--- src/rtl/multi_device_cu_pkg.sv ---
// Bus-and-tag constants shared by the control unit: command codes, status bits, sense bits, FSM states.
// Pure definitions; no timing or flow control of its own.
package multi_device_cu_pkg;

  localparam logic [7:0] CMD_WRITE = 8'h01;
  localparam logic [7:0] CMD_READ  = 8'h02;
  localparam logic [7:0] CMD_NOP   = 8'h03;
  localparam logic [7:0] CMD_SENSE = 8'h04;

  localparam logic [7:0] ST_SM   = 8'h40;
  localparam logic [7:0] ST_BUSY = 8'h10;
  localparam logic [7:0] ST_CE   = 8'h08;
  localparam logic [7:0] ST_DE   = 8'h04;
  localparam logic [7:0] ST_UC   = 8'h02;

  localparam int SENSE_CR_BIT  = 7;
  localparam int SENSE_BOC_BIT = 5;

  typedef enum logic [2:0] {
    IDLE, PROPAGATE, ADDR_IN, CMD_WAIT, INIT_STATUS, DATA, END_STATUS, DISCONNECT
  } cu_state_e;

  function automatic logic odd_par(input logic [7:0] d);
    return ~^d;
  endfunction

endpackage

--- src/rtl/multi_device_cu_if.sv ---
// One bus-and-tag channel segment; master drives the out-lines, slave drives the in-lines.
// Wires only: no latency, handshake is the interlocked tag protocol.
interface multi_device_cu_if;
  logic [7:0] bus_out;
  logic       bus_out_parity;
  logic       operational_out, hold_out, select_out, address_out;
  logic       command_out, service_out, suppress_out;
  logic [7:0] bus_in;
  logic       bus_in_parity;
  logic       operational_in, request_in, select_in, address_in;
  logic       status_in, service_in;

  modport master (
    output bus_out, bus_out_parity, operational_out, hold_out, select_out,
           address_out, command_out, service_out, suppress_out,
    input  bus_in, bus_in_parity, operational_in, request_in, select_in,
           address_in, status_in, service_in
  );
  modport slave (
    input  bus_out, bus_out_parity, operational_out, hold_out, select_out,
           address_out, command_out, service_out, suppress_out,
    output bus_in, bus_in_parity, operational_in, request_in, select_in,
           address_in, status_in, service_in
  );
endinterface

--- src/rtl/multi_device_cu_sense.sv ---
// Per-device sense bits (command reject, bus-out check) with set/clear for the addressed device.
// Updates one cycle after the strobe; read port is combinational, no backpressure.
module cu_sense_regs
  import multi_device_cu_pkg::*;
#(
  parameter int NUM_DEVICES = 4,
  parameter int DEV_W       = 2
) (
  input  logic             clk,
  input  logic             reset_n,
  input  logic [DEV_W-1:0] dev_i,
  input  logic             set_cr_i,
  input  logic             set_boc_i,
  input  logic             clr_i,
  output logic [7:0]       sense_o
);
  logic [NUM_DEVICES-1:0] cr_q, cr_d, boc_q, boc_d;

  always_comb begin
    cr_d    = cr_q;
    boc_d   = boc_q;
    sense_o = '0;
    for (int i = 0; i < NUM_DEVICES; i++) begin
      if (dev_i == DEV_W'(i)) begin
        if (clr_i) begin
          cr_d[i]  = 1'b0;
          boc_d[i] = 1'b0;
        end
        if (set_cr_i)  cr_d[i]  = 1'b1;
        if (set_boc_i) boc_d[i] = 1'b1;
        sense_o[SENSE_CR_BIT]  = cr_q[i];
        sense_o[SENSE_BOC_BIT] = boc_q[i];
      end
    end
  end

  always_ff @(posedge clk or negedge reset_n) begin
    if (!reset_n) begin
      cr_q  <= '0;
      boc_q <= '0;
    end else begin
      cr_q  <= cr_d;
      boc_q <= boc_d;
    end
  end
endmodule

--- src/rtl/multi_device_cu.sv ---
// Bus-and-tag control unit serving NUM_DEVICES addresses, passing other selections downstream.
// Own in-tags move one cycle after the sampled out-tag; each tag waits for the channel's response to fall.
module multi_device_cu
  import multi_device_cu_pkg::*;
#(
  parameter logic [7:0] BASE_ADDRESS      = 8'h10,
  parameter int         NUM_DEVICES       = 4,
  parameter int         LIMIT_WIDTH       = 16,
  parameter bit         ENABLE_SHORT_BUSY = 1'b0
) (
  input  logic                               clk,
  input  logic                               reset_n,
  multi_device_cu_if.slave                   b,
  multi_device_cu_if.master                  a,
  input  logic [NUM_DEVICES-1:0]             mock_busy,
  input  logic [NUM_DEVICES*LIMIT_WIDTH-1:0] mock_limit,
  output logic [7:0]                         last_write_data,
  output logic [LIMIT_WIDTH-1:0]             xfer_count
);
  localparam int DEV_W = (NUM_DEVICES > 1) ? $clog2(NUM_DEVICES) : 1;

  cu_state_e               state_q, state_d;
  logic [DEV_W-1:0]        dev_q, dev_d;
  logic [7:0]              cmd_q, cmd_d, status_q, status_d, bus_in_q, bus_in_d;
  logic [7:0]              lwd_q, lwd_d, sense_byte, own_bus;
  logic                    err_q, err_d, op_in_q, op_in_d, addr_in_q, addr_in_d;
  logic                    status_in_q, status_in_d, service_in_q, service_in_d;
  logic [LIMIT_WIDTH-1:0]  xfer_q, xfer_d, dev_limit, data_limit;
  logic [8:0]              off;
  logic [DEV_W-1:0]        sel_dev;
  logic                    in_range, sel_busy, dev_busy, par_err, resp_low, resp_any;
  logic                    set_cr, set_boc, clr_sense;

  assign off      = {1'b0, b.bus_out} - {1'b0, BASE_ADDRESS};
  assign in_range = !off[8] && (off < 9'(NUM_DEVICES));
  assign sel_dev  = off[DEV_W-1:0];
  assign par_err  = ~^{b.bus_out_parity, b.bus_out};
  assign resp_low = !b.service_out && !b.command_out;
  assign resp_any = b.service_out || b.command_out;

  always_comb begin
    sel_busy  = 1'b0;
    dev_busy  = 1'b0;
    dev_limit = '0;
    for (int i = 0; i < NUM_DEVICES; i++) begin
      if (sel_dev == DEV_W'(i)) sel_busy = mock_busy[i];
      if (dev_q == DEV_W'(i)) begin
        dev_busy  = mock_busy[i];
        dev_limit = mock_limit[i*LIMIT_WIDTH +: LIMIT_WIDTH];
      end
    end
  end

  // SENSE always moves exactly one byte regardless of the device limit.
  assign data_limit = (cmd_q == CMD_SENSE) ? LIMIT_WIDTH'(1) : dev_limit;

  always_comb begin
    state_d      = state_q;
    dev_d        = dev_q;
    cmd_d        = cmd_q;
    status_d     = status_q;
    err_d        = err_q;
    op_in_d      = op_in_q;
    addr_in_d    = addr_in_q;
    status_in_d  = status_in_q;
    service_in_d = service_in_q;
    bus_in_d     = bus_in_q;
    xfer_d       = xfer_q;
    lwd_d        = lwd_q;
    set_cr       = 1'b0;
    set_boc      = 1'b0;
    clr_sense    = 1'b0;
    case (state_q)
      IDLE: if (b.operational_out && b.select_out && b.address_out) begin
        if (in_range) begin
          dev_d   = sel_dev;
          op_in_d = 1'b1;
          xfer_d  = '0;
          err_d   = 1'b0;
          if (ENABLE_SHORT_BUSY && sel_busy) begin
            status_d = ST_SM | ST_BUSY;
            state_d  = INIT_STATUS;
          end else begin
            addr_in_d = 1'b1;
            bus_in_d  = b.bus_out;
            state_d   = ADDR_IN;
          end
        end else begin
          state_d = PROPAGATE;
        end
      end
      PROPAGATE: if (!b.select_out) state_d = IDLE;
      ADDR_IN:   if (!b.address_out) state_d = CMD_WAIT;
      CMD_WAIT: if (b.command_out) begin
        cmd_d     = b.bus_out;
        addr_in_d = 1'b0;
        state_d   = INIT_STATUS;
        if (dev_busy) begin
          status_d = ST_BUSY;
        end else if (par_err) begin
          status_d = ST_CE | ST_DE | ST_UC;
          set_boc  = 1'b1;
        end else begin
          case (b.bus_out)
            CMD_READ, CMD_WRITE, CMD_SENSE: status_d = 8'h00;
            CMD_NOP: status_d = ST_CE | ST_DE;
            default: begin
              status_d = ST_CE | ST_DE | ST_UC;
              set_cr   = 1'b1;
            end
          endcase
        end
      end
      INIT_STATUS, END_STATUS: begin
        if (!status_in_q) begin
          if (resp_low) begin
            status_in_d = 1'b1;
            if (state_q == END_STATUS) bus_in_d = err_q ? (ST_CE | ST_DE | ST_UC) : (ST_CE | ST_DE);
            else                       bus_in_d = status_q;
          end
        end else if (resp_any) begin
          status_in_d = 1'b0;
          bus_in_d    = '0;
          state_d     = (state_q == INIT_STATUS && status_q == 8'h00) ? DATA : DISCONNECT;
        end
      end
      DATA: begin
        if (!service_in_q) begin
          if (xfer_q == data_limit) begin
            state_d = END_STATUS;
          end else if (resp_low) begin
            service_in_d = 1'b1;
            bus_in_d = (cmd_q == CMD_READ)  ? 8'(xfer_q) :
                       (cmd_q == CMD_SENSE) ? sense_byte : 8'h00;
          end
        end else if (b.service_out) begin
          service_in_d = 1'b0;
          xfer_d       = xfer_q + 1'b1;
          if (cmd_q == CMD_WRITE) begin
            lwd_d = b.bus_out;
            if (par_err) begin
              set_boc = 1'b1;
              err_d   = 1'b1;
            end
          end
          if (cmd_q == CMD_SENSE) clr_sense = 1'b1;
        end else if (b.command_out) begin
          service_in_d = 1'b0;
          state_d      = END_STATUS;
        end
      end
      DISCONNECT: if (resp_low) begin
        op_in_d  = 1'b0;
        bus_in_d = '0;
        state_d  = IDLE;
      end
      default: state_d = IDLE;
    endcase
    // Losing operational_out aborts everything but the sense bits.
    if (state_q != IDLE && !b.operational_out) begin
      op_in_d      = 1'b0;
      addr_in_d    = 1'b0;
      status_in_d  = 1'b0;
      service_in_d = 1'b0;
      bus_in_d     = '0;
      state_d      = IDLE;
    end
  end

  always_ff @(posedge clk or negedge reset_n) begin
    if (!reset_n) begin
      state_q      <= IDLE;
      dev_q        <= '0;
      cmd_q        <= '0;
      status_q     <= '0;
      err_q        <= 1'b0;
      op_in_q      <= 1'b0;
      addr_in_q    <= 1'b0;
      status_in_q  <= 1'b0;
      service_in_q <= 1'b0;
      bus_in_q     <= '0;
      xfer_q       <= '0;
      lwd_q        <= '0;
    end else begin
      state_q      <= state_d;
      dev_q        <= dev_d;
      cmd_q        <= cmd_d;
      status_q     <= status_d;
      err_q        <= err_d;
      op_in_q      <= op_in_d;
      addr_in_q    <= addr_in_d;
      status_in_q  <= status_in_d;
      service_in_q <= service_in_d;
      bus_in_q     <= bus_in_d;
      xfer_q       <= xfer_d;
      lwd_q        <= lwd_d;
    end
  end

  cu_sense_regs #(.NUM_DEVICES(NUM_DEVICES), .DEV_W(DEV_W)) u_sense (
    .clk(clk), .reset_n(reset_n), .dev_i(dev_q), .set_cr_i(set_cr),
    .set_boc_i(set_boc), .clr_i(clr_sense), .sense_o(sense_byte)
  );

  assign a.bus_out         = b.bus_out;
  assign a.bus_out_parity  = b.bus_out_parity;
  assign a.operational_out = b.operational_out;
  assign a.hold_out        = b.hold_out;
  assign a.select_out      = (state_q == PROPAGATE) && b.select_out;
  assign a.address_out     = b.address_out;
  assign a.command_out     = b.command_out;
  assign a.service_out     = b.service_out;
  assign a.suppress_out    = b.suppress_out;

  // The downstream CU owns the channel whenever this one is not connected.
  assign own_bus          = op_in_q ? bus_in_q : a.bus_in;
  assign b.bus_in         = own_bus;
  assign b.bus_in_parity  = odd_par(own_bus);
  assign b.operational_in = op_in_q ? 1'b1         : a.operational_in;
  assign b.request_in     = op_in_q ? 1'b0         : a.request_in;
  assign b.select_in      = op_in_q ? 1'b0         : a.select_in;
  assign b.address_in     = op_in_q ? addr_in_q    : a.address_in;
  assign b.status_in      = op_in_q ? status_in_q  : a.status_in;
  assign b.service_in     = op_in_q ? service_in_q : a.service_in;

  assign last_write_data = lwd_q;
  assign xfer_count      = xfer_q;
endmodule

--- src/flat_wrapper.sv ---
// flat-port wrapper written by rule: the top's interface ports become plain ports
module multi_device_cu_flat import multi_device_cu_pkg::*;
#(
  parameter logic [7:0] BASE_ADDRESS      = 8'h10,
  parameter int         NUM_DEVICES       = 4,
  parameter int         LIMIT_WIDTH       = 16,
  parameter bit         ENABLE_SHORT_BUSY = 1'b0
)
  (clk, reset_n, mock_busy, mock_limit, last_write_data, xfer_count, b_bus_out, b_bus_out_parity, b_operational_out, b_hold_out, b_select_out, b_address_out, b_command_out, b_service_out, b_suppress_out, b_bus_in, b_bus_in_parity, b_operational_in, b_request_in, b_select_in, b_address_in, b_status_in, b_service_in, a_bus_out, a_bus_out_parity, a_operational_out, a_hold_out, a_select_out, a_address_out, a_command_out, a_service_out, a_suppress_out, a_bus_in, a_bus_in_parity, a_operational_in, a_request_in, a_select_in, a_address_in, a_status_in, a_service_in);
  multi_device_cu_if b_i ();
  multi_device_cu_if a_i ();
  input  logic clk;
  input  logic reset_n;
  input  logic [NUM_DEVICES-1:0] mock_busy;
  input  logic [NUM_DEVICES*LIMIT_WIDTH-1:0] mock_limit;
  output logic [7:0] last_write_data;
  output logic [LIMIT_WIDTH-1:0] xfer_count;
  input wire logic [$bits(b_i.bus_out)-1:0] b_bus_out;
  input wire logic [$bits(b_i.bus_out_parity)-1:0] b_bus_out_parity;
  input wire logic [$bits(b_i.operational_out)-1:0] b_operational_out;
  input wire logic [$bits(b_i.hold_out)-1:0] b_hold_out;
  input wire logic [$bits(b_i.select_out)-1:0] b_select_out;
  input wire logic [$bits(b_i.address_out)-1:0] b_address_out;
  input wire logic [$bits(b_i.command_out)-1:0] b_command_out;
  input wire logic [$bits(b_i.service_out)-1:0] b_service_out;
  input wire logic [$bits(b_i.suppress_out)-1:0] b_suppress_out;
  output wire logic [$bits(b_i.bus_in)-1:0] b_bus_in;
  output wire logic [$bits(b_i.bus_in_parity)-1:0] b_bus_in_parity;
  output wire logic [$bits(b_i.operational_in)-1:0] b_operational_in;
  output wire logic [$bits(b_i.request_in)-1:0] b_request_in;
  output wire logic [$bits(b_i.select_in)-1:0] b_select_in;
  output wire logic [$bits(b_i.address_in)-1:0] b_address_in;
  output wire logic [$bits(b_i.status_in)-1:0] b_status_in;
  output wire logic [$bits(b_i.service_in)-1:0] b_service_in;
  output wire logic [$bits(a_i.bus_out)-1:0] a_bus_out;
  output wire logic [$bits(a_i.bus_out_parity)-1:0] a_bus_out_parity;
  output wire logic [$bits(a_i.operational_out)-1:0] a_operational_out;
  output wire logic [$bits(a_i.hold_out)-1:0] a_hold_out;
  output wire logic [$bits(a_i.select_out)-1:0] a_select_out;
  output wire logic [$bits(a_i.address_out)-1:0] a_address_out;
  output wire logic [$bits(a_i.command_out)-1:0] a_command_out;
  output wire logic [$bits(a_i.service_out)-1:0] a_service_out;
  output wire logic [$bits(a_i.suppress_out)-1:0] a_suppress_out;
  input wire logic [$bits(a_i.bus_in)-1:0] a_bus_in;
  input wire logic [$bits(a_i.bus_in_parity)-1:0] a_bus_in_parity;
  input wire logic [$bits(a_i.operational_in)-1:0] a_operational_in;
  input wire logic [$bits(a_i.request_in)-1:0] a_request_in;
  input wire logic [$bits(a_i.select_in)-1:0] a_select_in;
  input wire logic [$bits(a_i.address_in)-1:0] a_address_in;
  input wire logic [$bits(a_i.status_in)-1:0] a_status_in;
  input wire logic [$bits(a_i.service_in)-1:0] a_service_in;
  assign b_i.bus_out = b_bus_out;
  assign b_i.bus_out_parity = b_bus_out_parity;
  assign b_i.operational_out = b_operational_out;
  assign b_i.hold_out = b_hold_out;
  assign b_i.select_out = b_select_out;
  assign b_i.address_out = b_address_out;
  assign b_i.command_out = b_command_out;
  assign b_i.service_out = b_service_out;
  assign b_i.suppress_out = b_suppress_out;
  assign b_bus_in = b_i.bus_in;
  assign b_bus_in_parity = b_i.bus_in_parity;
  assign b_operational_in = b_i.operational_in;
  assign b_request_in = b_i.request_in;
  assign b_select_in = b_i.select_in;
  assign b_address_in = b_i.address_in;
  assign b_status_in = b_i.status_in;
  assign b_service_in = b_i.service_in;
  assign a_bus_out = a_i.bus_out;
  assign a_bus_out_parity = a_i.bus_out_parity;
  assign a_operational_out = a_i.operational_out;
  assign a_hold_out = a_i.hold_out;
  assign a_select_out = a_i.select_out;
  assign a_address_out = a_i.address_out;
  assign a_command_out = a_i.command_out;
  assign a_service_out = a_i.service_out;
  assign a_suppress_out = a_i.suppress_out;
  assign a_i.bus_in = a_bus_in;
  assign a_i.bus_in_parity = a_bus_in_parity;
  assign a_i.operational_in = a_operational_in;
  assign a_i.request_in = a_request_in;
  assign a_i.select_in = a_select_in;
  assign a_i.address_in = a_address_in;
  assign a_i.status_in = a_status_in;
  assign a_i.service_in = a_service_in;
  multi_device_cu #(.BASE_ADDRESS(BASE_ADDRESS), .NUM_DEVICES(NUM_DEVICES), .LIMIT_WIDTH(LIMIT_WIDTH), .ENABLE_SHORT_BUSY(ENABLE_SHORT_BUSY)) u_core (.clk(clk), .reset_n(reset_n), .b(b_i), .a(a_i), .mock_busy(mock_busy), .mock_limit(mock_limit), .last_write_data(last_write_data), .xfer_count(xfer_count));
endmodule
--- config.mk ---
export PLATFORM = ihp-sg13g2
export DESIGN_NAME = multi_device_cu_flat
export DESIGN_NICKNAME = d
export VERILOG_FILES = /design/src/rtl/multi_device_cu_pkg.sv /design/src/rtl/multi_device_cu_if.sv /design/src/rtl/multi_device_cu_sense.sv /design/src/rtl/multi_device_cu.sv /design/src/flat_wrapper.sv
export SDC_FILE = /design/constraint.sdc
export NUM_CORES = 1
export LEC_CHECK = 0
export ABC_CLOCK_PERIOD_IN_PS = 2800
export BUFFER_PORTS_ARGS = -buffer_cell sg13g2_buf_2
export CAP_MARGIN = 15
export CORE_MARGIN = 17
export CORE_UTILIZATION = 45
export CTS_BUF_LIST = sg13g2_buf_4
export DETAILED_ROUTE_END_ITERATION = 7
export PLACE_DENSITY = 0.77
export SETUP_SLACK_MARGIN = 0.3
export SLEW_MARGIN = 20
export SYNTH_ARGS = -nofsm -noshare
export SYNTH_HDL_FRONTEND = slang
export SYNTH_SLANG_ARGS = --single-unit
--- constraint.sdc ---
create_clock -name clk -period 2.8 [get_ports clk]
set_input_delay 0.14 -clock clk [delete_from_list [all_inputs] [get_ports clk]]
set_output_delay 0.14 -clock clk [all_outputs]
set_load 0.01 [all_outputs]
* Yosys cells after proc, flatten, opt, wreduce, memory -nomap -nowiden *
Cells that the tools add are included.

storage, ports and cells
  bits in registers = 66
  output and inout bits = 55
  logic and storage cells = 216

cells by class
  equal/unequal tests = 40
  $lt $le $gt $ge = 1
  add/subtract/negate cells = 2
  reductions and logical operators = 46
  mux-type cells = 107

operator list
  cell                                                   number
  2-to-1 mux 16 bit                                      9
  2-to-1 mux 8 bit                                       16
  2-to-1 mux 1 bit                                       59
  2-to-1 mux 3 bit                                       12
  one-hot mux 16 bit (2 select lines)                    1
  one-hot mux 8 bit (4 select lines)                     1
  == test 8 x 2 -> 1 bit, second input constant          3
  one-hot mux 3 bit (7 select lines)                     1
  inequality test 3 x 1 -> 1 bit, second input constant  6
  AND reduction 2 bit                                    9
  adder 16 x 1 -> 16 bit, second input constant          1
  == test 16 bit                                         1
  == test 8 x 1 -> 1 bit, second input constant          2
  == test 8 x 3 -> 1 bit, second input constant          2
  == test 3 bit, second input constant                   4
  inequality test 4 bit, second input constant           3
  AND reduction 4 bit                                    3
  inequality test 2 x 1 -> 1 bit, second input constant  5
  AND reduction 10 bit                                   1
  nonzero test 2 bit                                     5
  < comparator 9 x 3 -> 1 bit, second input constant     1
  inequality test 3 x 2 -> 1 bit, second input constant  3
  AND reduction 9 bit                                    1
  nonzero test 3 bit                                     3
  26 further kinds                                       44

* Longest topological paths before layout *
Gate-level depths: netlist (run 1).

  depth in word-level cells = 12
  depth in mapped cells = 11

* Cells and area by module *
From an unflattened synthesis (run 1), not the netlist that was laid out.

unflattened totals
  cell total of the unflattened synthesis = 539
  area total of the unflattened synthesis = 8559.5 sq um

modules (own cells, without submodules)
  module           instances  seq. area each (sq um)  area an instance (sq um)  cells each
  multi_device_cu  1          2596.4                  7725.1                    496
  cu_sense_regs    1          391.9                   834.4                     43

* Worst setup path before layout (run 1) *
OpenSTA, ideal clock, no wires.

  path kind = reg-to-reg
  start point = register u_core.dev_q[1]
  end point = register u_core.bus_in_q[4]
  path slack = 1.254 ns
  period minus slack after synthesis = 1.546 ns
  buffers on the path = 3
  stages on the path, launching flop included = 12
  arrival = 1.427 ns
  setup time = 0.118 ns
  cells stage by stage = dfrbpq_1 -> buf_16 -> buf_16 -> mux4_1 -> xnor2_1 -> nand4_1 -> nand3_1 -> and4_2 -> a21o_2 -> buf_8 -> a21oi_2 -> mux2_1

on the way
  longest elaborated chain between the ends = 9

ends and longest elaborated chain
  element                                   RTL line                source
  start: declaration                        multi_device_cu.sv:23   logic [DEV_W-1:0] dev_q, dev_d;
  start signal: assignment                  multi_device_cu.sv:186  dev_q <= dev_d;
  logical NOT 2 bit                         multi_device_cu.sv:47   if (dev_q == DEV_W'(i)) begin
  2-to-1 mux 16 bit (3 in series)           multi_device_cu.sv:47
  2-to-1 mux 16 bit *                       multi_device_cu.sv:47
  2-to-1 mux 16 bit *                       multi_device_cu.sv:55   assign data_limit = (cmd_q == CMD_SENSE) ? LIMIT_WIDTH'(1) : dev_limit;
  == test 16 bit *                          multi_device_cu.sv:129  if (xfer_q == data_limit) begin
  inequality test 3 bit (no source line) *  -
  AND reduction 9 bit (no source line) *    -
  end signal: assignment                    multi_device_cu.sv:194  bus_in_q <= bus_in_d;
  end: declaration                          multi_device_cu.sv:24   logic [7:0] cmd_q, cmd_d, status_q, status_d, bus_in_q, bus_in_d;

Every way passes the cells marked *; elsewhere a longest branch is shown, timed or not.
A chain may end at the register's enable or synchronous reset.

* Worst setup path in the final report (run 1) *
  start point = register u_core.dev_q[1]
  end point = register u_core.bus_in_q[0]

The elaborated chain is that of the path after synthesis.

==> run_results.csv, run 1 <==
group,metric,value,unit
floorplan,tap_cells,0,
worst_setup_path,crit_path_start_kind,"flip-flop",
floorplan,top_level_ports,156,
power_and_ir_drop,p_comb_share,45.4,%
clock_network,cts.reportedPaths.clkPinSlew,0.04,ns
drt,wl,19860,µm
floorplan,start_util,46.98,%
power_and_ir_drop,p_switching,1.192,mW
worst_setup_path,path_max_fanout,7,
clock_network,cts_num_sinks,61,
sta,drv_slew,0,
power_and_ir_drop,p_clk_share,11.4,%
synthesis,yosys_warnings,1,
sta,drv_fanout,1,
drt,drc,0,
synthesis,syn_nets,648,
sta,timing.hold.ws,0.05979,ns
cells_and_area,nNetsFinal,794,
clock_network,cts_buffers,17,
synthesis,yosysMostFrequentCell,"o21ai_1",
clock_network,cts_hold_buf,0,
worst_setup_path,worstPathArrival,2.25,ns
sta,max_freq,473.4,MHz
synthesis,synth_flop_cell,"dfrbpq_1",
floorplan,die_x,171.5,µm
clock_network,cts_setup_buffers,0,
placement,globalplace.congestion,0.5563,
global_routing,grt_usage,8.859,%
drt,drtIter0Drc,355,
worst_setup_path,worst-path-buf-inv,1,
drt,wl_per_cell,28.61,µm
global_routing,grt_pass1_wl,29700,µm
cells_and_area,stdcell_area,9693,µm²
synthesis,yosys-top-cells-area,"dfrbpq_1 35%, mux4_1 8.5%, mux2_1 7.5%",
drt,antenna_left,0,
worst_setup_path,crit_required,2.94,ns
synthesis,synth_top_area_share,35.15,%
worst_setup_path,slowest_stage,"mux4_1",
drt,via_per_inst,6.447,
floorplan,die_area,29400,µm²
drt,num_vias,4474,
global_routing,grt_max_degree,17,
cells_and_area,fin_cells,694,
sta,hold_violations,0,
power_and_ir_drop,sequentialPowerShare,43.2,%
synthesis,syn_area_per_cell,15.54,µm²
worst_setup_path,cp_top_family,"simple AND/OR/NAND/NOR gates",
run_status,failed_checks,"fanout limit",
synthesis,synthCells,547,
placement,place_inst,674,
worst_setup_path,slowest_delay,0.34,ns
global_routing,overflow,0,
power_and_ir_drop,switching_share,31.30,%
power_and_ir_drop,cellPowerDensity,392.9,nW/µm²
placement,hpwl,16290,µm
clock_network,cts_resized,0,
sta,setup-tns-final,0,ns
sta,tightestPinTransition,0.5273,ns
clock_network,clockBufferDepth,2,
run_status,status,"finished, violations left",
sta,rsz0062_at_grt,"false",
synthesis,synth_seq_cells,61,
floorplan,rows,35,
synthesis,synth_cell_types,38,
clock_network,htreeDepth,4,
clock_network,worstSkewPairLatency,0.28,ns
sta,clock_skew,0.008005,ns
global_routing,antenna_found_initial,0,
worst_setup_path,critPathKind,"reg -> reg",
placement,numPortBuffers,150,
cells_and_area,area_delta_synth_final,14.00,%
placement,dpl-instance-area,9429,µm²
synthesis,synth_area,8502,µm²
sta,post-route-period-util,75.44,%
sta,finalSetupViolCount,0,
cells_and_area,antennaDiodeCount,0,
cells_and_area,final.fill_count,1016,
sta,maxSlewHeadroom,78.97,%
worst_setup_path,endpoint_kind,"flip-flop",
floorplan,die_h,171.5,µm
global_routing,grt_pass1_vias,4414,
drt,dr.pass1.iters,4,
clock_network,clockRootBuffer,"buf_4",
sta,min_period,2.112,ns
clock_network,cts_tree,"built",
min_path,hp-class,"in -> async",
job,drv_cap,0,
synthesis,ys_seq_area_share,35.15,%
floorplan,core,18100,µm²
synthesis,synth_top_cell_by_area,"dfrbpq_1",
power_and_ir_drop,static-leakage-power,579.1,nW
cells_and_area,drive_gt1_share,25.22,%
power_and_ir_drop,worst_ir_drop_vdd,0.004640,V
synthesis,yosys-top-cells-count,"65 x o21ai_1, 61 x dfrbpq_1, 55 x nor2_1",
power_and_ir_drop,p_int,2.615,mW
worst_setup_path,path_cells,"buf_1, mux4_1, xnor2_1, nand4_1, nand3_1, and4_2, a21oi_1, nor2b_1, o21ai_1",
[power groups by stage]
| stage | logic [mW] | clock network, mW | registers, mW |
|---|---|---|---|
| final | 1.73 | 0.435 | 1.64 |
| after detailed placement | 1.71 | 0 | 1.66 |
| after CTS | 1.72 | 0.440 | 1.65 |
| after floorplan | 1.47 | 0 | 1.61 |
| after global placement | 1.67 | 0 | 1.65 |
| after global routing | 1.87 | 0.477 | 1.67 |
[path summary, 6_finish.rpt]
check / from / to / cells after the start / slack (ns)
max: u_core.dev_q[1] / u_core.bus_in_q[0] / 9 / 0.69
max reg2reg: u_core.dev_q[1] / u_core.bus_in_q[0] / 9 / 0.69
min reg2reg: u_core.u_sense.boc_q[1] / u_core.u_sense.boc_q[1] / 2 / 0.29
max in group asynchronous: reset_n / u_core.xfer_count[12] / 4 / 2.04
min: reset_n / u_core.last_write_data[3] / 1 / 0.06
min in group clk: b_bus_out[0] / u_core.cmd_q[0] / 3 / 0.11
[worst reg2reg max path: cells and delay by family (launching register included)]
kind / cells / stage delay (ns)
buffers and inverters: 1 / 0.33
and+or+nand+nor: 4 / 0.71
muxes: 1 / 0.34
DFF: 1 / 0.29
xor gates and xnor gates: 1 / 0.10
AOI/OAI and AO/OA: 2 / 0.22
[through the flow]
step | utilization, % | setup WS (ns) | power [mW]
2_1_floorplan | - | 1.254 | 3.072
3_3_place_gp | 52.10 | 0.7883 | 3.318
3_5_place_dp | 52.10 | 0.7208 | 3.374
4_1_cts | 53.55 | 0.7087 | 3.807
5_1_grt | 53.55 | 0.5664 | 4.018
6_report | 53.55 | 0.6877 | 3.808
[kinds of logic after synthesis]
group	after synthesis	synth area share (%)
simple gates	209	21.58
compound gates	112	12.99
buf+inv	87	10.20
flops	61	35.15
mux	54	15.98
xor+xnor	24	4.097
[area by class of cell]
cell class	count	area (µm²)	area share (%)
Clock buffer	17	246.8	2.546
Timing Repair Buffer	196	1695	17.48
Sequential cell	61	2988	30.83
Clock inverter	3	16.33	0.1685
Inverter	18	99.79	1.030
Multi-Input combinational cell	399	4647	47.94
[cell usage in the layout, fill, tap and decap left out, drive strengths merged, types with 7 or more instances in the layout]
master / synthesis / final
xnor2: 21 / 21
a22oi: 8 / 8
a221oi: 9 / 9
mux4: 19 / 19
a21oi: 25 / 25
and2: 7 / 7
nand3: 26 / 26
o21ai: 65 / 65
or2: 14 / 14
nor2: 56 / 56
nand2b: 9 / 9
mux2: 35 / 35
nand4: 12 / 12
nor3: 19 / 19
nor2b: 12 / 12
nand2: 37 / 37
dfrbpq: 61 / 61
buf: 69 / 213
inv: 18 / 21
[registers in the layout, summed over array words and instances, names as in the netlist]
register                flops
u_core.status_in_q          1
u_core.u_sense.boc_q        4
u_core.state_q              3
u_core.op_in_q              1
u_core.cmd_q                8
u_core.service_in_q         1
u_core.err_q                1
u_core.xfer_count          16
u_core.addr_in_q            1
u_core.dev_q                2
u_core.bus_in_q             8
u_core.status_q             3
u_core.u_sense.cr_q         4
u_core.last_write_data      8
[layer usage]
metal,routed length [µm],track usage (%)
Metal5,0,0
Metal4,979,0.1544
Metal3,8747,13.94
Metal2,10130,22.27
Power figures use the tool's default switching activity.
==> run 2, diff against run 1 <==
--- a/config.mk
+++ b/config.mk
@@ -5,7 +5,7 @@
 export SDC_FILE = /design/constraint.sdc
 export NUM_CORES = 1
 export LEC_CHECK = 0
-export ABC_CLOCK_PERIOD_IN_PS = 2800
+export ABC_CLOCK_PERIOD_IN_PS = 2000
 export BUFFER_PORTS_ARGS = -buffer_cell sg13g2_buf_2
 export CAP_MARGIN = 15
 export CORE_MARGIN = 17
==> constraint.sdc (replaced) <==
create_clock -name clk -period 2 [get_ports clk]
set_input_delay 0.1 -clock clk [delete_from_list [all_inputs] [get_ports clk]]
set_output_delay 0.1 -clock clk [all_outputs]
set_load 0.01 [all_outputs]
==> run_results.csv, run 2 (synthesis gave the netlist of run 1 again) <==
group,metric,value,unit
run_status,status,"finished, violations left",
run_status,failed_checks,"fanout limit",
floorplan,tap_cells,0,
placement,place_inst,681,
worst_setup_path,worst_path_most_repeated_cell,"o21ai_1",
worst_setup_path,path_cells,"buf_8, mux4_1, nor2b_1, o21ai_1, nand3_1, and4_2, a21o_2, a221oi_1, o21ai_1",
cells_and_area,nNetsFinal,813,
worst_setup_path,slowest_stage,"mux4_1",
drt,metal2_length,11340,µm
cells_and_area,final.fill_count,1032,
global_routing,grt_usage,9.174,%
cells_and_area,fin_cells,713,
sta,timing.hold.ws,0.04489,ns
clock_network,cts.reportedPaths.clkPinSlew,0.04,ns
sta,drv_slew,0,
clock_network,htreeDepth,4,
clock_network,clockRootBuffer,"buf_4",
drt,drc,0,
global_routing,overflow,0,
global_routing,grt_max_degree,17,
floorplan,die_x,171.5,µm
worst_setup_path,worstPathArrival,1.87,ns
worst_setup_path,crit_path_start_kind,"flip-flop",
drt,num_vias,4631,
clock_network,worstSkewPairLatency,0.28,ns
cells_and_area,stdcell_area,9965,µm²
power_and_ir_drop,cellPowerDensity,556.2,nW/µm²
sta,post-route-period-util,85.95,%
cells_and_area,antennaDiodeCount,0,
cells_and_area,seq_area,2994,µm²
drt,wl,20700,µm
floorplan,die_h,171.5,µm
floorplan,rows,35,
global_routing,antenna_found_initial,0,
power_and_ir_drop,worst_ir_drop_vdd,0.005225,V
placement,globalplace.congestion,0.5547,
placement,dpl-instance-area,9524,µm²
cells_and_area,final_common_cell,"buf_2",
drt,wl_per_cell,29.04,µm
drt,dr.pass1.iters,4,
sta,tightestPinTransition,0.3306,ns
floorplan,core,18100,µm²
clock_network,cts_tree,"built",
sta,maxSlewHeadroom,86.82,%
power_and_ir_drop,p_total,5.542,mW
cells_and_area,mostFrequentLayoutCells,"154 x buf_2, 65 x o21ai_1, 58 x dfrbpq_1",
global_routing,grt_pass1_vias,4516,
sta,max_freq,581.8,MHz
clock_network,cts_hold_buf,0,
worst_setup_path,slowest_delay,0.24,ns
placement,hpwl,16780,µm
worst_setup_path,crit_required,2.16,ns
sta,rsz0062_at_grt,"true",
cells_and_area,multi_input_area,4672,µm²
drt,wl_metal4,610,µm
global_routing,grt_pass1_wl,30950,µm
clock_network,clockBufferDepth,2,
sta,clock_skew,0.008824,ns
cells_and_area,largest_reg_flops,16,
sta,finalSetupViolCount,0,
floorplan,start_util,46.98,%
sta,min_period,1.719,ns
clock_network,cts_num_sinks,61,
worst_setup_path,cp-startpoint,"u_core.dev_q[0]",
placement,numPortBuffers,150,
sta,hold_violations,0,
drt,via_per_inst,6.495,
sta,drv_fanout,1,
cells_and_area,area_delta_synth_final,17.20,%
drt,drtIter0Drc,412,
worst_setup_path,path_max_fanout,8,
cells_and_area,drive_gt1_share,27.07,%
sta,setup-tns-final,0,ns
drt,metal3_length,8730,µm
worst_setup_path,endpoint_kind,"flip-flop",
job,drv_cap,0,
worst_setup_path,critPathKind,"reg -> reg",
worst_setup_path,worst-path-buf-inv,1,
power_and_ir_drop,static-leakage-power,564.1,nW
min_path,hp-class,"in -> async",
worst_setup_path,cp_top_family,"compound AO/OA/AOI/OAI gates",
floorplan,die_area,29400,µm²
drt,antenna_left,0,
clock_network,cts_buffers,17,
worst_setup_path,reg2reg_from,"u_core.dev_q[0]",
floorplan,top_level_ports,156,
-- run 2: timing repair --
action                     in CTS  in global routing
pin swaps                       1                 16
resized for setup               6                 10
setup endpoints to repair      10                 16
setup buffers                   2                 10
-- run 2: stage by stage --
| step | utilization, % | setup WS [ns] |
|---|---|---|
| global placement | 52.62 | 0.1698 |
| floorplan | - | 0.4543 |
| finish | 55.06 | 0.2811 |
| CTS | 54.31 | 0.3135 |
| detailed placement | 52.62 | 0.08739 |
| global route | 55.06 | 0.2254 |
-- run 2: final timing paths --
path	endpoint	slack, ns	depth (start not counted)
max reg2reg	u_core.bus_in_q[2]	0.28	9
max in group asynchronous	u_core.bus_in_q[0]	1.26	4
max	u_core.bus_in_q[2]	0.28	9
min in group clk	u_core.state_q[2]	0.05	3
min	u_core.dev_q[0]	0.04	1
min reg2reg	u_core.u_sense.cr_q[0]	0.30	2
-- run 2: final cells by class --
type	count	area share, %
clock buffer	17	2.476
clock inverter	3	0.1639
inverter	18	1.001
multi-input combinational	399	46.89
sequential	61	30.04
timing repair buffer	215	19.43
-- run 2: worst register-to-register path, delay by kind of cell, from the launching register on --
| kind | cells | stage delay, ns |
|---|---|---|
| AO/OA/AOI/OAI | 4 | 0.60 |
| flip-flops | 1 | 0.20 |
| buffers and inverters | 1 | 0.08 |
| multiplexers | 1 | 0.24 |
| AND/OR/NAND/NOR | 3 | 0.47 |
-- run 2: metal layers --
| layer | share of wire, % | vias to the layer above | global-route usage, % |
|---|---|---|---|
| Metal1 | - | 2311 | - |
| Metal2 | 55 | 2159 | 23.58 |
| Metal3 | 42 | 154 | 14.10 |
| Metal4 | 2.9 | 7 | 0.07721 |
| Metal5 | 0.12 | - | 0 |
-- run 2: power by group --
group / switching (mW) / total, mW / internal, mW
logic: 1.27 / 2.62 / 1.35
clock network: 0.293 / 0.606 / 0.313
registers: 0.180 / 2.32 / 2.14
total: 1.74 / 5.54 / 3.80
==> run 3, diff against run 2 <==
--- a/config.mk
+++ b/config.mk
@@ -12,6 +12,7 @@
 export CORE_UTILIZATION = 45
 export CTS_BUF_LIST = sg13g2_buf_4
 export DETAILED_ROUTE_END_ITERATION = 7
+export MAX_ROUTING_LAYER = Metal4
 export PLACE_DENSITY = 0.77
 export SETUP_SLACK_MARGIN = 0.3
 export SLEW_MARGIN = 20
==> run_results.csv, run 3 (synthesis gave the netlist of run 1 again) <==
group,metric,value,unit
floorplan,start_util,46.98,%
global_routing,metal3_usage,14.02,%
global_routing,grt_pass1_vias,4546,
cells_and_area,stdcell_area,9967,µm²
placement,hpwl,16780,µm
worst_setup_path,worst_path_most_repeated_cell,"o21ai_1",
sta,drv_fanout,1,
drt,wl_per_cell,28.92,µm
cells_and_area,mostFrequentLayoutCells,"155 x buf_2, 65 x o21ai_1, 58 x dfrbpq_1",
global_routing,top_usage_layer,"Metal2",
placement,globalplace.congestion,0.6972,
job,drv_cap,0,
power_and_ir_drop,p_switching,1.735,mW
drt,antenna_left,0,
run_status,failed_checks,"fanout limit",
worst_setup_path,critPathKind,"reg -> reg",
power_and_ir_drop,p_total,5.537,mW
cells_and_area,antennaDiodeCount,0,
worst_setup_path,worstPathArrival,1.86,ns
cells_and_area,multi_input_area,4672,µm²
power_and_ir_drop,switching_share,31.33,%
clock_network,htreeDepth,4,
global_routing,grt_usage,12.71,%
cells_and_area,seq_area,2994,µm²
power_and_ir_drop,static-leakage-power,563.7,nW
power_and_ir_drop,worst_ir_drop_vdd,0.005202,V
floorplan,die_area,29400,µm²
cells_and_area,largest_reg_flops,16,
cells_and_area,area_delta_synth_final,17.22,%
clock_network,cts_tree,"built",
min_path,hp-class,"in -> async",
global_routing,grt_util_metal2,23.47,%
placement,numPortBuffers,150,
sta,setup-tns-final,0,ns
cells_and_area,nNetsFinal,813,
drt,drc,0,
run_status,status,"finished, violations left",
sta,maxSlewHeadroom,86.86,%
global_routing,antenna_found_initial,0,
worst_setup_path,path_max_fanout,8,
placement,dpl-instance-area,9524,µm²
worst_setup_path,crit_path_start_kind,"flip-flop",
worst_setup_path,endpoint_kind,"flip-flop",
floorplan,tap_cells,0,
drt,via_per_inst,6.505,
global_routing,metal4_usage,0.2625,%
sta,finalSetupViolCount,0,
sta,min_period,1.705,ns
sta,drv_slew,0,
power_and_ir_drop,cellPowerDensity,555.5,nW/µm²
worst_setup_path,path_cells,"mux4_1, buf_2, nor2b_1, o21ai_1, nand3_1, and4_2, a21o_2, a221oi_1, o21ai_1",
power_and_ir_drop,p_int,3.801,mW
drt,drtIter0Drc,393,
floorplan,core,18100,µm²
floorplan,top_level_ports,156,
drt,wl,20620,µm
clock_network,cts.reportedPaths.clkPinSlew,0.04,ns
global_routing,overflow,0,
sta,rsz0062_at_grt,"true",
worst_setup_path,slowest_delay,0.25,ns
sta,clock_skew,0.005902,ns
sta,post-route-period-util,85.23,%
power_and_ir_drop,sequentialPowerShare,41.9,%
clock_network,clockBufferDepth,2,
drt,dr.pass1.iters,4,
floorplan,rows,35,
sta,hold_violations,0,
cells_and_area,final_common_cell,"buf_2",
worst_setup_path,slowest_stage,"mux4_1",
cells_and_area,drive_gt1_share,27.21,%
power_and_ir_drop,p_comb_share,47.1,%
sta,tightestPinTransition,0.3294,ns
clock_network,worstSkewPairLatency,0.28,ns
global_routing,grt_pass1_wl,31020,µm
floorplan,die_h,171.5,µm
global_routing,grt_max_degree,17,
cells_and_area,final.fill_count,1034,
clock_network,cts_buffers,17,
floorplan,die_x,171.5,µm
power_and_ir_drop,p_clk_share,11.0,%
drt,num_vias,4638,
clock_network,clockRootBuffer,"buf_4",
clock_network,cts_num_sinks,61,
sta,timing.hold.ws,0.03775,ns
worst_setup_path,crit_required,2.15,ns
sta,max_freq,586.7,MHz
run 3: worst paths after layout:
| kind | start | to | slack (ns) | depth (start not counted) |
|---|---|---|---|---|
| min in group clk | b_operational_out | u_core.state_q[2] | 0.05 | 3 |
| hold reg to reg | u_core.u_sense.boc_q[2] | u_core.u_sense.boc_q[2] | 0.30 | 2 |
| setup reg to reg | u_core.dev_q[1] | u_core.bus_in_q[2] | 0.30 | 9 |
| hold / removal | reset_n | u_core.dev_q[0] | 0.04 | 1 |
| setup / recovery | u_core.dev_q[1] | u_core.bus_in_q[2] | 0.30 | 9 |
| max in group asynchronous | reset_n | u_core.bus_in_q[0] | 1.28 | 4 |
run 3: metal layers:
metal | vias to the layer above | wire length (µm) | share of wire [%]
Metal5 | - | 0 | 0
Metal4 | 0 | 1019 | 4.9
Metal3 | 194 | 8701 | 42
Metal2 | 2134 | 10900 | 53
Metal1 | 2310 | - | -
run 3: power groups by stage:
stage	sequential (mW)	combinational [mW]	clock [mW]
3_3_place_gp	2.33	2.38	0
6_report	2.32	2.61	0.609
2_1_floorplan	2.25	2.05	0
4_1_cts	2.32	2.49	0.614
5_1_grt	2.35	2.82	0.657
3_5_place_dp	2.34	2.46	0
run 3: critical path, delay by kind of cell, from the launching register on:
family,cells,cell delay (ns)
AND/OR/NAND/NOR,3,0.41
multiplexers,1,0.25
flip-flops,1,0.22
AO/OA/AOI/OAI,4,0.59
buffers and inverters,1,0.10
run 3: area by class of cell:
type                       count  area share, %
inverter                      18          1.001
clock buffer                  17          2.476
sequential                    61          30.04
clock inverter                 3         0.1638
multi-input combinational    399          46.88
timing repair buffer         215          19.44
run 3: metrics by stage:
stage / cells / utilization (%) / setup slack, ns
final: 713 / 55.07 / 0.2955
after global routing: 713 / 55.07 / 0.2156
after CTS: 703 / 54.31 / 0.3135
after detailed placement: 681 / 52.62 / 0.08739
after global placement: 681 / 52.62 / 0.1698
after floorplan: 547 / - / 0.4543
run 3: what timing repair did:
action,4_1_cts,5_1_grt
setup buffers,2,10
hold endpoints to repair,0,0
resized for setup,6,11
endpoints found under the setup margin,10,16
pin swaps,1,16
hold buffers,0,0
